$ cat src/rtl/frame_ptr_ctrl.sv
// Triple-buffer frame slot arbiter between one writer and one reader.
// Optional statistics counters compile in with FRAME_PTR_CTRL_STAT_EN.
module frame_ptr_ctrl #(
  parameter int unsigned ADDR_WIDTH = 32,
  parameter logic [ADDR_WIDTH-1:0] START_ADDR = 'h3fff0000,
  parameter int unsigned FRAME_SIZE = 4147200,
  parameter int unsigned FRAMES_AMOUNT = 3
) (
  input  logic                  clk_i,
  input  logic                  rst_n_i,
  input  logic                  wr_done_stb_i,
  input  logic                  rd_start_stb_i,
  output logic [2:0]            wr_slot_o,
  output logic [ADDR_WIDTH-1:0] wr_addr_o,
  output logic [2:0]            rd_slot_o,
  output logic [ADDR_WIDTH-1:0] rd_addr_o,
  output logic                  rd_valid_o,
  output logic [15:0]           drop_cnt_o,
  output logic [15:0]           repeat_cnt_o
);

  function automatic logic [ADDR_WIDTH-1:0] slot_addr(
    input logic [2:0] s
  );
    return START_ADDR
      + ADDR_WIDTH'(s) * ADDR_WIDTH'(FRAME_SIZE);
  endfunction

  function automatic logic [2:0] pick(
    input logic [2:0] a,
    input logic [2:0] b
  );
    logic [2:0] p;
    logic found;
    p = '0;
    found = 1'b0;
    for (int i = 0; i < FRAMES_AMOUNT; i++) begin
      if (!found && 3'(i) != a && 3'(i) != b) begin
        p = 3'(i);
        found = 1'b1;
      end
    end
    return p;
  endfunction

  logic       sync1, ready;
  logic [2:0] w_q, r_q, l_q;
  logic       lv_q;
  logic [2:0] w_nx, r_nx, l_nx;
  logic       lv_nx, rv_nx;
  logic       wd, rs;

  // Strobes are ignored until the release has passed two flops.
  always_ff @(posedge clk_i or negedge rst_n_i) begin
    if (!rst_n_i) begin
      sync1 <= 1'b0;
      ready <= 1'b0;
    end else begin
      sync1 <= 1'b1;
      ready <= sync1;
    end
  end

  assign wd = wr_done_stb_i & ready;
  assign rs = rd_start_stb_i & ready;

  always_comb begin
    w_nx  = w_q;
    r_nx  = r_q;
    l_nx  = l_q;
    lv_nx = lv_q;
    rv_nx = rd_valid_o;
    unique case (1'b1)
      wd && rs: begin
        r_nx  = w_q;
        l_nx  = w_q;
        lv_nx = 1'b0;
        rv_nx = 1'b1;
        w_nx  = pick(w_q, w_q);
      end
      wd && !rs: begin
        l_nx  = w_q;
        lv_nx = 1'b1;
        w_nx  = pick(r_q, w_q);
      end
      !wd && rs && lv_q: begin
        r_nx  = l_q;
        lv_nx = 1'b0;
        rv_nx = 1'b1;
      end
      default: ;
    endcase
  end

  always_ff @(posedge clk_i or negedge rst_n_i) begin
    if (!rst_n_i) begin
      w_q        <= 3'd0;
      r_q        <= 3'd1;
      l_q        <= 3'd0;
      lv_q       <= 1'b0;
      rd_valid_o <= 1'b0;
      wr_addr_o  <= slot_addr(3'd0);
      rd_addr_o  <= slot_addr(3'd1);
    end else begin
      w_q        <= w_nx;
      r_q        <= r_nx;
      l_q        <= l_nx;
      lv_q       <= lv_nx;
      rd_valid_o <= rv_nx;
      wr_addr_o  <= slot_addr(w_nx);
      rd_addr_o  <= slot_addr(r_nx);
    end
  end

  assign wr_slot_o = w_q;
  assign rd_slot_o = r_q;

`ifdef FRAME_PTR_CTRL_STAT_EN
  logic [15:0] drop_q, rep_q;

  always_ff @(posedge clk_i or negedge rst_n_i) begin
    if (!rst_n_i) begin
      drop_q <= '0;
      rep_q  <= '0;
    end else begin
      if (wd && lv_q && drop_q != 16'hffff)
        drop_q <= drop_q + 16'd1;
      if (rs && !lv_q && rep_q != 16'hffff)
        rep_q <= rep_q + 16'd1;
    end
  end

  assign drop_cnt_o   = drop_q;
  assign repeat_cnt_o = rep_q;
`else
  assign drop_cnt_o   = '0;
  assign repeat_cnt_o = '0;
`endif

endmodule

$ cat config.mk
export PLATFORM = asap7
export DESIGN_NAME = frame_ptr_ctrl
export DESIGN_NICKNAME = d
export VERILOG_FILES = /design/src/rtl/frame_ptr_ctrl.sv
export SDC_FILE = /design/constraint.sdc
export NUM_CORES = 1
export LEC_CHECK = 0
export BUFFER_PORTS_ARGS = -buffer_cell BUFx2_ASAP7_75t_R
export CAP_MARGIN = 0
export CORE_UTILIZATION = 45
export CORNER = BC
export CTS_CLUSTER_DIAMETER = 20
export DETAILED_ROUTE_END_ITERATION = 8
export PLACE_DENSITY = 0.86
export SLEW_MARGIN = 20
export SYNTH_ARGS = -nofsm -noshare
export SYNTH_HDL_FRONTEND = slang
export SYNTH_SLANG_ARGS = --single-unit
$ cat constraint.sdc
# times in ps, capacitances in fF
create_clock -name clk_i -period 201 [get_ports clk_i]
set_clock_uncertainty 10 [all_clocks]
set_input_delay 20.1 -clock clk_i [delete_from_list [all_inputs] [get_ports clk_i]]
set_output_delay 20.1 -clock clk_i [all_outputs]
set_load 5 [all_outputs]
# == Word-level counts from Yosys, hierarchy flattened ==
# Index checks and enable logic that the tools add are counted.
# totals
elab_cells,58
reg_bits,75
output_inout_bits,103
# op_classes
eq_ne,4
reduce_logical,24
muxes,15
n_addsub,2
multipliers,2
n_bitwise,2
# op_table
cell,n
"30-bit by 25-bit adder with 31-bit output, first input constant",2
"3-bit by 11-bit multiplier with 14-bit output, second input constant",2
1-bit logical AND,13
3-bit one-hot mux with 2 select lines,2
1-bit two-way mux,10
1-bit zero test,6
"1-bit by 3-bit inequality test with 1-bit output, first input constant",2
"2-bit by 3-bit inequality test with 1-bit output, first input constant",2
3-bit nonzero test,2
2-bit OR reduction,2
3-bit two-way mux,1
1-bit AND,2
2-bit two-way mux,1
1-bit one-hot mux with 2 select lines,1
2-bit nonzero test,1

# == Longest topological paths before layout ==
# Gate-level depths: netlist of the first run.
# logic_depth
ltp_word,16
mapped_depth,8

# == Worst setup path after synthesis of the first run ==
# OpenSTA, ideal clock, no wires.
# synth_path
path_type,register -> register
startpoint,register wr_addr_o[13] (netlist name)
endpoint,register wr_addr_o[24]
t_required_ps,176.3
stages_incl_launch_ff,6
slack_ps,13.7
period_less_slack_ps,187.3
n_path_buf,0
arrival_ps,162.6
setup_ps,14.7
cell_sequence,DFFASRHQNx1 AND2x2 AND5x1 AO21x2 AOI211x1 XNOR2x2
# synth_lines
element,line,text
to (signal assigned),102,wr_addr_o <= slot_addr(3'd0);
to (signal assigned),110,wr_addr_o <= slot_addr(w_nx);
to (decl),14,"output logic [ADDR_WIDTH-1:0] wr_addr_o,"

# == Final worst setup path of the first run ==
# layout_path
startpoint,register ready
endpoint,register rd_addr_o[24]
# layout_between
elab_chain_cells,7
word_cells_on_any_way,9
# layout_lines
element,line,text
from (decl),46,"logic sync1, ready;"
from (signal assigned),60,ready <= sync1;
1-bit AND,64,assign wd = wr_done_stb_i & ready;
1-bit zero test,86,!wd && rs && lv_q: begin
1-bit logical AND (2 in series),86,
3-bit one-hot mux with 2 select lines *,73,unique case (1'b1)
named net r_nx[0],49,"logic [2:0] w_nx, r_nx, l_nx;"
3-bit by 11-bit multiplier with 14-bit output *,26,+ ADDR_WIDTH'(s) * ADDR_WIDTH'(FRAME_SIZE);
30-bit by 25-bit adder with 31-bit output *,26,
to (signal assigned),103,rd_addr_o <= slot_addr(3'd1);
to (signal assigned),111,rd_addr_o <= slot_addr(r_nx);
to (decl),16,"output logic [ADDR_WIDTH-1:0] rd_addr_o,"
# Mark *: on every way through the listed nets, which the timed path passes. The rest lies on a longest branch.
# A chain may end at the register's enable or synchronous reset.

==> results.sh, run 1 <==
export IMPL_final_cell_area_sq_um=28.8
export IMPL_start_util=0.463
export IMPL_cts_path_max_buffers=2
export IMPL_grt_util_all_layers=0.0555
export IMPL_ctsRootBufferMaster="BUFx2"
export IMPL_first_pass_iters=2
export IMPL_dr_wl_m4_um=75
export IMPL_synth_top_area_share=0.443
export IMPL_slowest_delay_ps=45
export IMPL_synthTopCellsByCount="BUFx2, DFFASRHQNx1, INVx1"
export IMPL_vias=1441
export IMPL_clk_latency_ps=36
export IMPL_cts_buffers=5
export IMPL_ioPinCount=107
export IMPL_totalWireLength_um=409
export IMPL_cts_sinks=29
export IMPL_syn_area_per_cell_sq_um=0.124
export IMPL_crit_chain="INVx2 > OA211x2 > OA22x2 > INVx8 > OR2x6 > XNOR2x1"
export IMPL_final_cells=319
export IMPL_setup_slack_ps=16.0
export IMPL_die_w_um=9.42
export IMPL_finish_utilization=0.537
export IMPL_synth_area_leaders="DFFASRHQNx1, BUFx2, INVx1"
export IMPL_relSlewSlack=0.671
export IMPL_synthMostInstantiatedCell="BUFx2"
export IMPL_maxCapViolCount=0
export IMPL_yosysTopAreaCell="DFFASRHQNx1"
export IMPL_area_growth_pct=15.9
export IMPL_cp_depth=6
export IMPL_power_density_mw_per_mm2=40700
export IMPL_nets=268
export IMPL_drc=0
export IMPL_avgRoutedWirePerCell_um=1.28
export IMPL_synth_seq_cells=29
export IMPL_finalSetupTns_ps=0
export IMPL_placed_area_sq_um=27.7
export IMPL_p_seq_frac=0.291
export IMPL_cpMaxStageDelayCell="DFFASRHQNx1"
export IMPL_p_sw_mw=0.522
export IMPL_power_frac_clock=0.157
export IMPL_nFillCells=297
export IMPL_port_buffers=44
export IMPL_worstSetupStartpointType="register"
export IMPL_cts_max_level=2
export IMPL_grt_remaining_overflow=0
export IMPL_path_clk_slew_ps=20
export IMPL_viasPerCell=4.52
export IMPL_gp_congestion=0.493
export IMPL_finalCritPeriodShare=0.921
export IMPL_tightestPinTransition_ps=105
export IMPL_final_hold_viol_count=0
export IMPL_ir_drop_mv=6.45
export IMPL_cts_setup_buffers=0
export IMPL_grt_pass1_wl_um=613
export IMPL_dp_cells=309
export IMPL_cts_resized=0
export IMPL_dieArea_sq_um=88.8
export IMPL_whs_ps=1.25
export IMPL_critical_path_peak_fanout=6
export IMPL_drt_initial_drc_count=27
export IMPL_cp_num_buf_inv=2
export IMPL_grt_max_degree=30
export IMPL_pre_cts_ws_ps=19.8
export IMPL_yosysSeqAreaShare=0.443
export IMPL_crit_arrival_ps=197
export IMPL_cp_required_ps=213
export IMPL_grt_pass1_vias=1409
export IMPL_crit_type="register to register"
export IMPL_die_h_um=9.42
export IMPL_syn_inst=200
export IMPL_min_period_ps=185
export IMPL_rows=27
export IMPL_setup_viol=0
export IMPL_cts_tree="done"
export IMPL_m2_length_um=124
export IMPL_end_kind="register"
export IMPL_crit_family="compound AO/OA/AOI/OAI gates"
export IMPL_p_total_mw=1.17
export IMPL_rsz0062_at_grt="no"
export IMPL_intPower_mw=0.646
export IMPL_pwr_share_comb=0.552
export IMPL_synth_area_sq_um=24.8
export IMPL_switching_share=0.447
export IMPL_async_reset_ff_frac=1.00
export IMPL_core_area_sq_um=53.5
export IMPL_ys_warn_count=1
export IMPL_postRouteAntennaNets=0
export IMPL_wl_m3_um=169
export IMPL_ff2ff_path_depth=6
export IMPL_n_antenna_cell=0
export IMPL_slew_violations=0
export IMPL_p_leak_nw=12.8
export IMPL_fmax_mhz=5400
export IMPL_ys_types=30
export IMPL_ys_flop_type="DFFASRHQNx1"
export IMPL_status="completed"
export IMPL_min_path_type="input port to async pin"
export IMPL_drive_gt1_frac=0.321
export IMPL_dp_hpwl_um=346
path summary, 6_finish.rpt:
kind / end / start / slack, ps
worst max-delay path: rd_addr_o[24] / ready / 16
worst min-delay path: wr_slot_o[1] / rst_n_i / 1
worst max register to register: rd_addr_o[24] / ready / 16
worst min register to register: ready / sync1 / 21
max in group asynchronous: rd_slot_o[0] / rst_n_i / 133
min in group clk_i: wr_slot_o[1] / wr_done_stb_i / 4
state kept, by name, summed over array words and instances (netlist names):
register and cells:
wr_slot_o 2, l_q 3, rd_valid_o 1, rd_slot_o 2
ready 1, wr_addr_o 9, sync1 1, lv_q 1
rd_addr_o 9
per-layer routing:
layer / GRT usage / vias to the layer above / part of all wire
M4: 0.0442 / 51 / 0.18
M3: 0.0920 / 134 / 0.41
M5: 0.0389 / 0 / 0.095
M6: 0 / 0 / 0
M1: - / 553 / -
M7: 0 / - / 0
M2: 0.103 / 703 / 0.30
worst register-to-register path: stages (launching register included):
cell and delay, ps:
DFFASRHQNx1 45, INVx2 12, OA211x2 34, OA22x2 29
INVx8 9, OR2x6 17, XNOR2x1 15
final cells by class:
type / instances / area (sq um) / area share
flip-flops and latches: 29 / 11.0 / 0.382
multi-input cells: 55 / 6.02 / 0.209
tie cells: 92 / 4.02 / 0.140
repair buffers: 50 / 3.70 / 0.129
well taps: 54 / 1.57 / 0.0548
inverters: 31 / 1.49 / 0.0517
clock buffers: 8 / 0.948 / 0.0330
cell families after synthesis:
family | share of synthesized area
AOI/OAI and AO/OA | 0.0935
xor gates and xnor gates | 0.0470
buffers and inverters | 0.310
DFF | 0.443
other | 0.00353
and+or+nand+nor | 0.102
layout by cell type (no fill, tap or decap):
| cell type | instances |
|---|---|
| OR4x1 | 1 |
| DFFASRHQNx1 | 29 |
| AND2x2 | 5 |
| BUFx3 | 4 |
| AND5x1 | 1 |
| AO21x2 | 1 |
| OR3x1 | 3 |
| TIELOx1 | 56 |
| BUFx2 | 51 |
| XNOR2x2 | 4 |
| NOR2x1 | 1 |
| INVx1 | 28 |
| OR2x6 | 1 |
| XNOR2x1 | 3 |
| BUFx8 | 2 |
| OAI22x1 | 2 |
| OAI21x1 | 2 |
| NAND2x1 | 9 |
| AO21x1 | 5 |
| INVx8 | 1 |
| AND3x1 | 2 |
| AOI211x1 | 1 |
| OR5x1 | 1 |
| OR2x2 | 2 |
| INVx2 | 2 |
| TIEHIx1 | 36 |
| OA22x2 | 1 |
| OA21x2 | 8 |
| BUFx12 | 1 |
| OR3x2 | 1 |
| OA211x2 | 1 |
power groups by stage:
| stage | combinational (mW) | sequential [mW] | clock, mW |
|---|---|---|---|
| 6_report | 0.645 | 0.340 | 0.184 |
| 5_1_grt | 0.669 | 0.344 | 0.194 |
| 4_1_cts | 0.649 | 0.340 | 0.187 |
| 3_5_place_dp | 0.648 | 0.347 | 0 |
| 3_3_place_gp | 0.643 | 0.346 | 0 |
| 2_1_floorplan | 0.573 | 0.345 | 0 |
timing repair:
action	CTS	global route
endpoints found under the setup margin	0	0
hold endpoints to repair	19	0
hold buffers	2	0
No activity file was read; power rests on OpenSTA's default activity.
==> run 2: changes to the inputs <==
--- a/config.mk
+++ b/config.mk
@@ -7,6 +7,7 @@
 export LEC_CHECK = 0
 export BUFFER_PORTS_ARGS = -buffer_cell BUFx2_ASAP7_75t_R
 export CAP_MARGIN = 0
+export CORE_MARGIN = 2.5
 export CORE_UTILIZATION = 45
 export CORNER = BC
 export CTS_CLUSTER_DIAMETER = 20
==> run 2 against run 1 <==
Compared with the run above: flip-flop and latch count unchanged; maximum frequency rose by 0.28%; worst setup slack better by 0.52 ps; cell area up 0.15%; critical path type unchanged; register-to-register slack hardly changed; sequential power barely moved; die area rose by 74%; total power up 0.65%; count of clock-buffer cells in the layout did not move; hold slack gained 2.5 ps; largest cell class unchanged; utilization is 2.2 points higher; non-clock buffer count grew 2.
==> results.sh, run 2 (synthesized netlist as in run 1, its figures left out) <==
export IMPL_status="completed"
export IMPL_drive_gt1_frac=0.326
export IMPL_power_density_mw_per_mm2=40900
export IMPL_pre_cts_ws_ps=20.8
export IMPL_dieArea_sq_um=154
export IMPL_drc=0
export IMPL_crit_arrival_ps=197
export IMPL_start_util=0.481
export IMPL_hold_end="wr_slot_o[1]"
export IMPL_cts_tree="done"
export IMPL_final_common_cell="TIELOx1"
export IMPL_tightestPinTransition_ps=101
export IMPL_placed_area_sq_um=27.6
export IMPL_rows=26
export IMPL_slew_violations=0
export IMPL_regToRegStartpoint="ready"
export IMPL_area_growth_pct=16.1
export IMPL_fmax_mhz=5420
export IMPL_wl_m3_um=239
export IMPL_grt_max_degree=27
export IMPL_pwr_share_comb=0.558
export IMPL_ctsRootBufferMaster="BUFx2"
export IMPL_m2_length_um=171
export IMPL_postRouteAntennaNets=0
export IMPL_crit_chain="INVx2 > OA211x2 > OA22x2 > INVx8 > OR2x6 > XNOR2x1"
export IMPL_rsz0062_at_grt="no"
export IMPL_ff2ff_path_depth=6
export IMPL_ioPinCount=107
export IMPL_layout_common_cells="TIELOx1, BUFx2, TIEHIx1, DFFASRHQNx1, INVx1"
export IMPL_setup_viol=0
export IMPL_r2r_end="rd_addr_o[24]"
export IMPL_finish_utilization=0.559
export IMPL_critical_path_peak_fanout=6
export IMPL_power_frac_clock=0.152
export IMPL_final_cell_area_sq_um=28.8
export IMPL_finalCritPeriodShare=0.918
export IMPL_cts_max_level=2
export IMPL_p_seq_frac=0.289
export IMPL_end_kind="register"
export IMPL_cp_required_ps=213
export IMPL_intPower_mw=0.642
export IMPL_grt_util_all_layers=0.0452
export IMPL_clk_latency_ps=36
export IMPL_cts_buffers=5
export IMPL_min_from="wr_done_stb_i"
export IMPL_nets=270
export IMPL_finalSetupTns_ps=0
export IMPL_min_path_type="input port to register"
export IMPL_dp_hpwl_um=524
export IMPL_path_clk_slew_ps=20
export IMPL_viasPerCell=4.76
export IMPL_grt_pass1_wl_um=857
export IMPL_grt_remaining_overflow=0
export IMPL_grt_pass1_vias=1440
export IMPL_min_period_ps=185
export IMPL_top_regs="rd_addr_o (9), wr_addr_o (9), l_q (3)"
export IMPL_avgRoutedWirePerCell_um=1.84
export IMPL_core_area_sq_um=51.6
export IMPL_p_total_mw=1.18
export IMPL_topRoutingLayerUsed="M5"
export IMPL_cpMaxStageDelayCell="DFFASRHQNx1"
export IMPL_nFillCells=294
export IMPL_gp_congestion=0.491
export IMPL_first_pass_iters=2
export IMPL_hold_path_cell_count=3
export IMPL_rrSetupSlack_ps=16
export IMPL_dr_wl_m4_um=123
export IMPL_port_buffers=44
export IMPL_p_sw_mw=0.534
export IMPL_worstSetupStartpointType="register"
export IMPL_cp_num_buf_inv=2
export IMPL_cts_sinks=29
export IMPL_totalWireLength_um=588
export IMPL_die_w_um=12.4
export IMPL_ir_drop_mv=6.54
export IMPL_final_hold_viol_count=0
export IMPL_drt_initial_drc_count=12
export IMPL_cts_path_max_buffers=2
export IMPL_die_h_um=12.4
export IMPL_slowest_delay_ps=44
export IMPL_n_antenna_cell=0
export IMPL_p_leak_nw=12.8
export IMPL_setup_slack_ps=16.5
export IMPL_switching_share=0.454
export IMPL_crit_family="compound AO/OA/AOI/OAI gates"
export IMPL_maxCapViolCount=0
export IMPL_crit_type="register to register"
export IMPL_relSlewSlack=0.684
export IMPL_vias=1520
export IMPL_cp_depth=6
run 2: cell types whose count changed in the layout (fill, tap and decap cells not counted):
cell    previous run  this run
BUFx2             51        54
BUFx8              2         0
BUFx12             1         2
run 2: how the worst max path moves through the flow:
stage	startpoint	endpoint	slack [ps]
global placement	ready	rd_addr_o[24]	23
CTS	ready	rd_addr_o[24]	18
detailed placement	lv_q	rd_addr_o[24]	21
global route	ready	rd_addr_o[24]	12
floorplan	wr_addr_o[13]	wr_addr_o[24]	14
finish	ready	rd_addr_o[24]	16
run 2: worst min-delay path, cell delays in order:
cell     delay [ps]
BUFx2            17
AND2x2           19
OAI21x1           7
run 2: per-layer routing:
metal | up-vias | global-route usage
M7 | - | 0
M6 | 0 | 0
M5 | 0 | 0.0211
M4 | 52 | 0.0419
M3 | 157 | 0.0810
M2 | 753 | 0.0810
M1 | 558 | -
run 2: cell type report:
class / instances / area (sq um) / share of cell area
Tap cell: 52 / 1.52 / 0.0527
Timing Repair Buffer: 52 / 3.85 / 0.134
Tie cell: 92 / 4.02 / 0.140
Clock buffer: 8 / 0.904 / 0.0314
Sequential cell: 29 / 11.0 / 0.382
Inverter: 31 / 1.49 / 0.0516
Multi-Input combinational cell: 55 / 6.02 / 0.209
run 2: repair_timing:
action,CTS,global route
hold endpoints to repair,19,0
gates resized for setup,0,0
hold buffers,4,0
setup buffers,0,0
run 2: power groups by stage:
stage	registers, mW	clock network, mW	logic, mW
after floorplan	0.345	0	0.573
after global placement	0.347	0	0.654
after detailed placement	0.347	0	0.662
after CTS	0.341	0.182	0.664
after global routing	0.344	0.189	0.688
final	0.340	0.179	0.657
run 2: stage by stage:
| stage | hold WS [ps] | cells |
|---|---|---|
| global placement | 20.9 | 307 |
| finish | 3.75 | 319 |
| detailed placement | 22.5 | 307 |
| floorplan | -15.7 | 290 |
| global route | 2.30 | 319 |
| CTS | 2.91 | 319 |
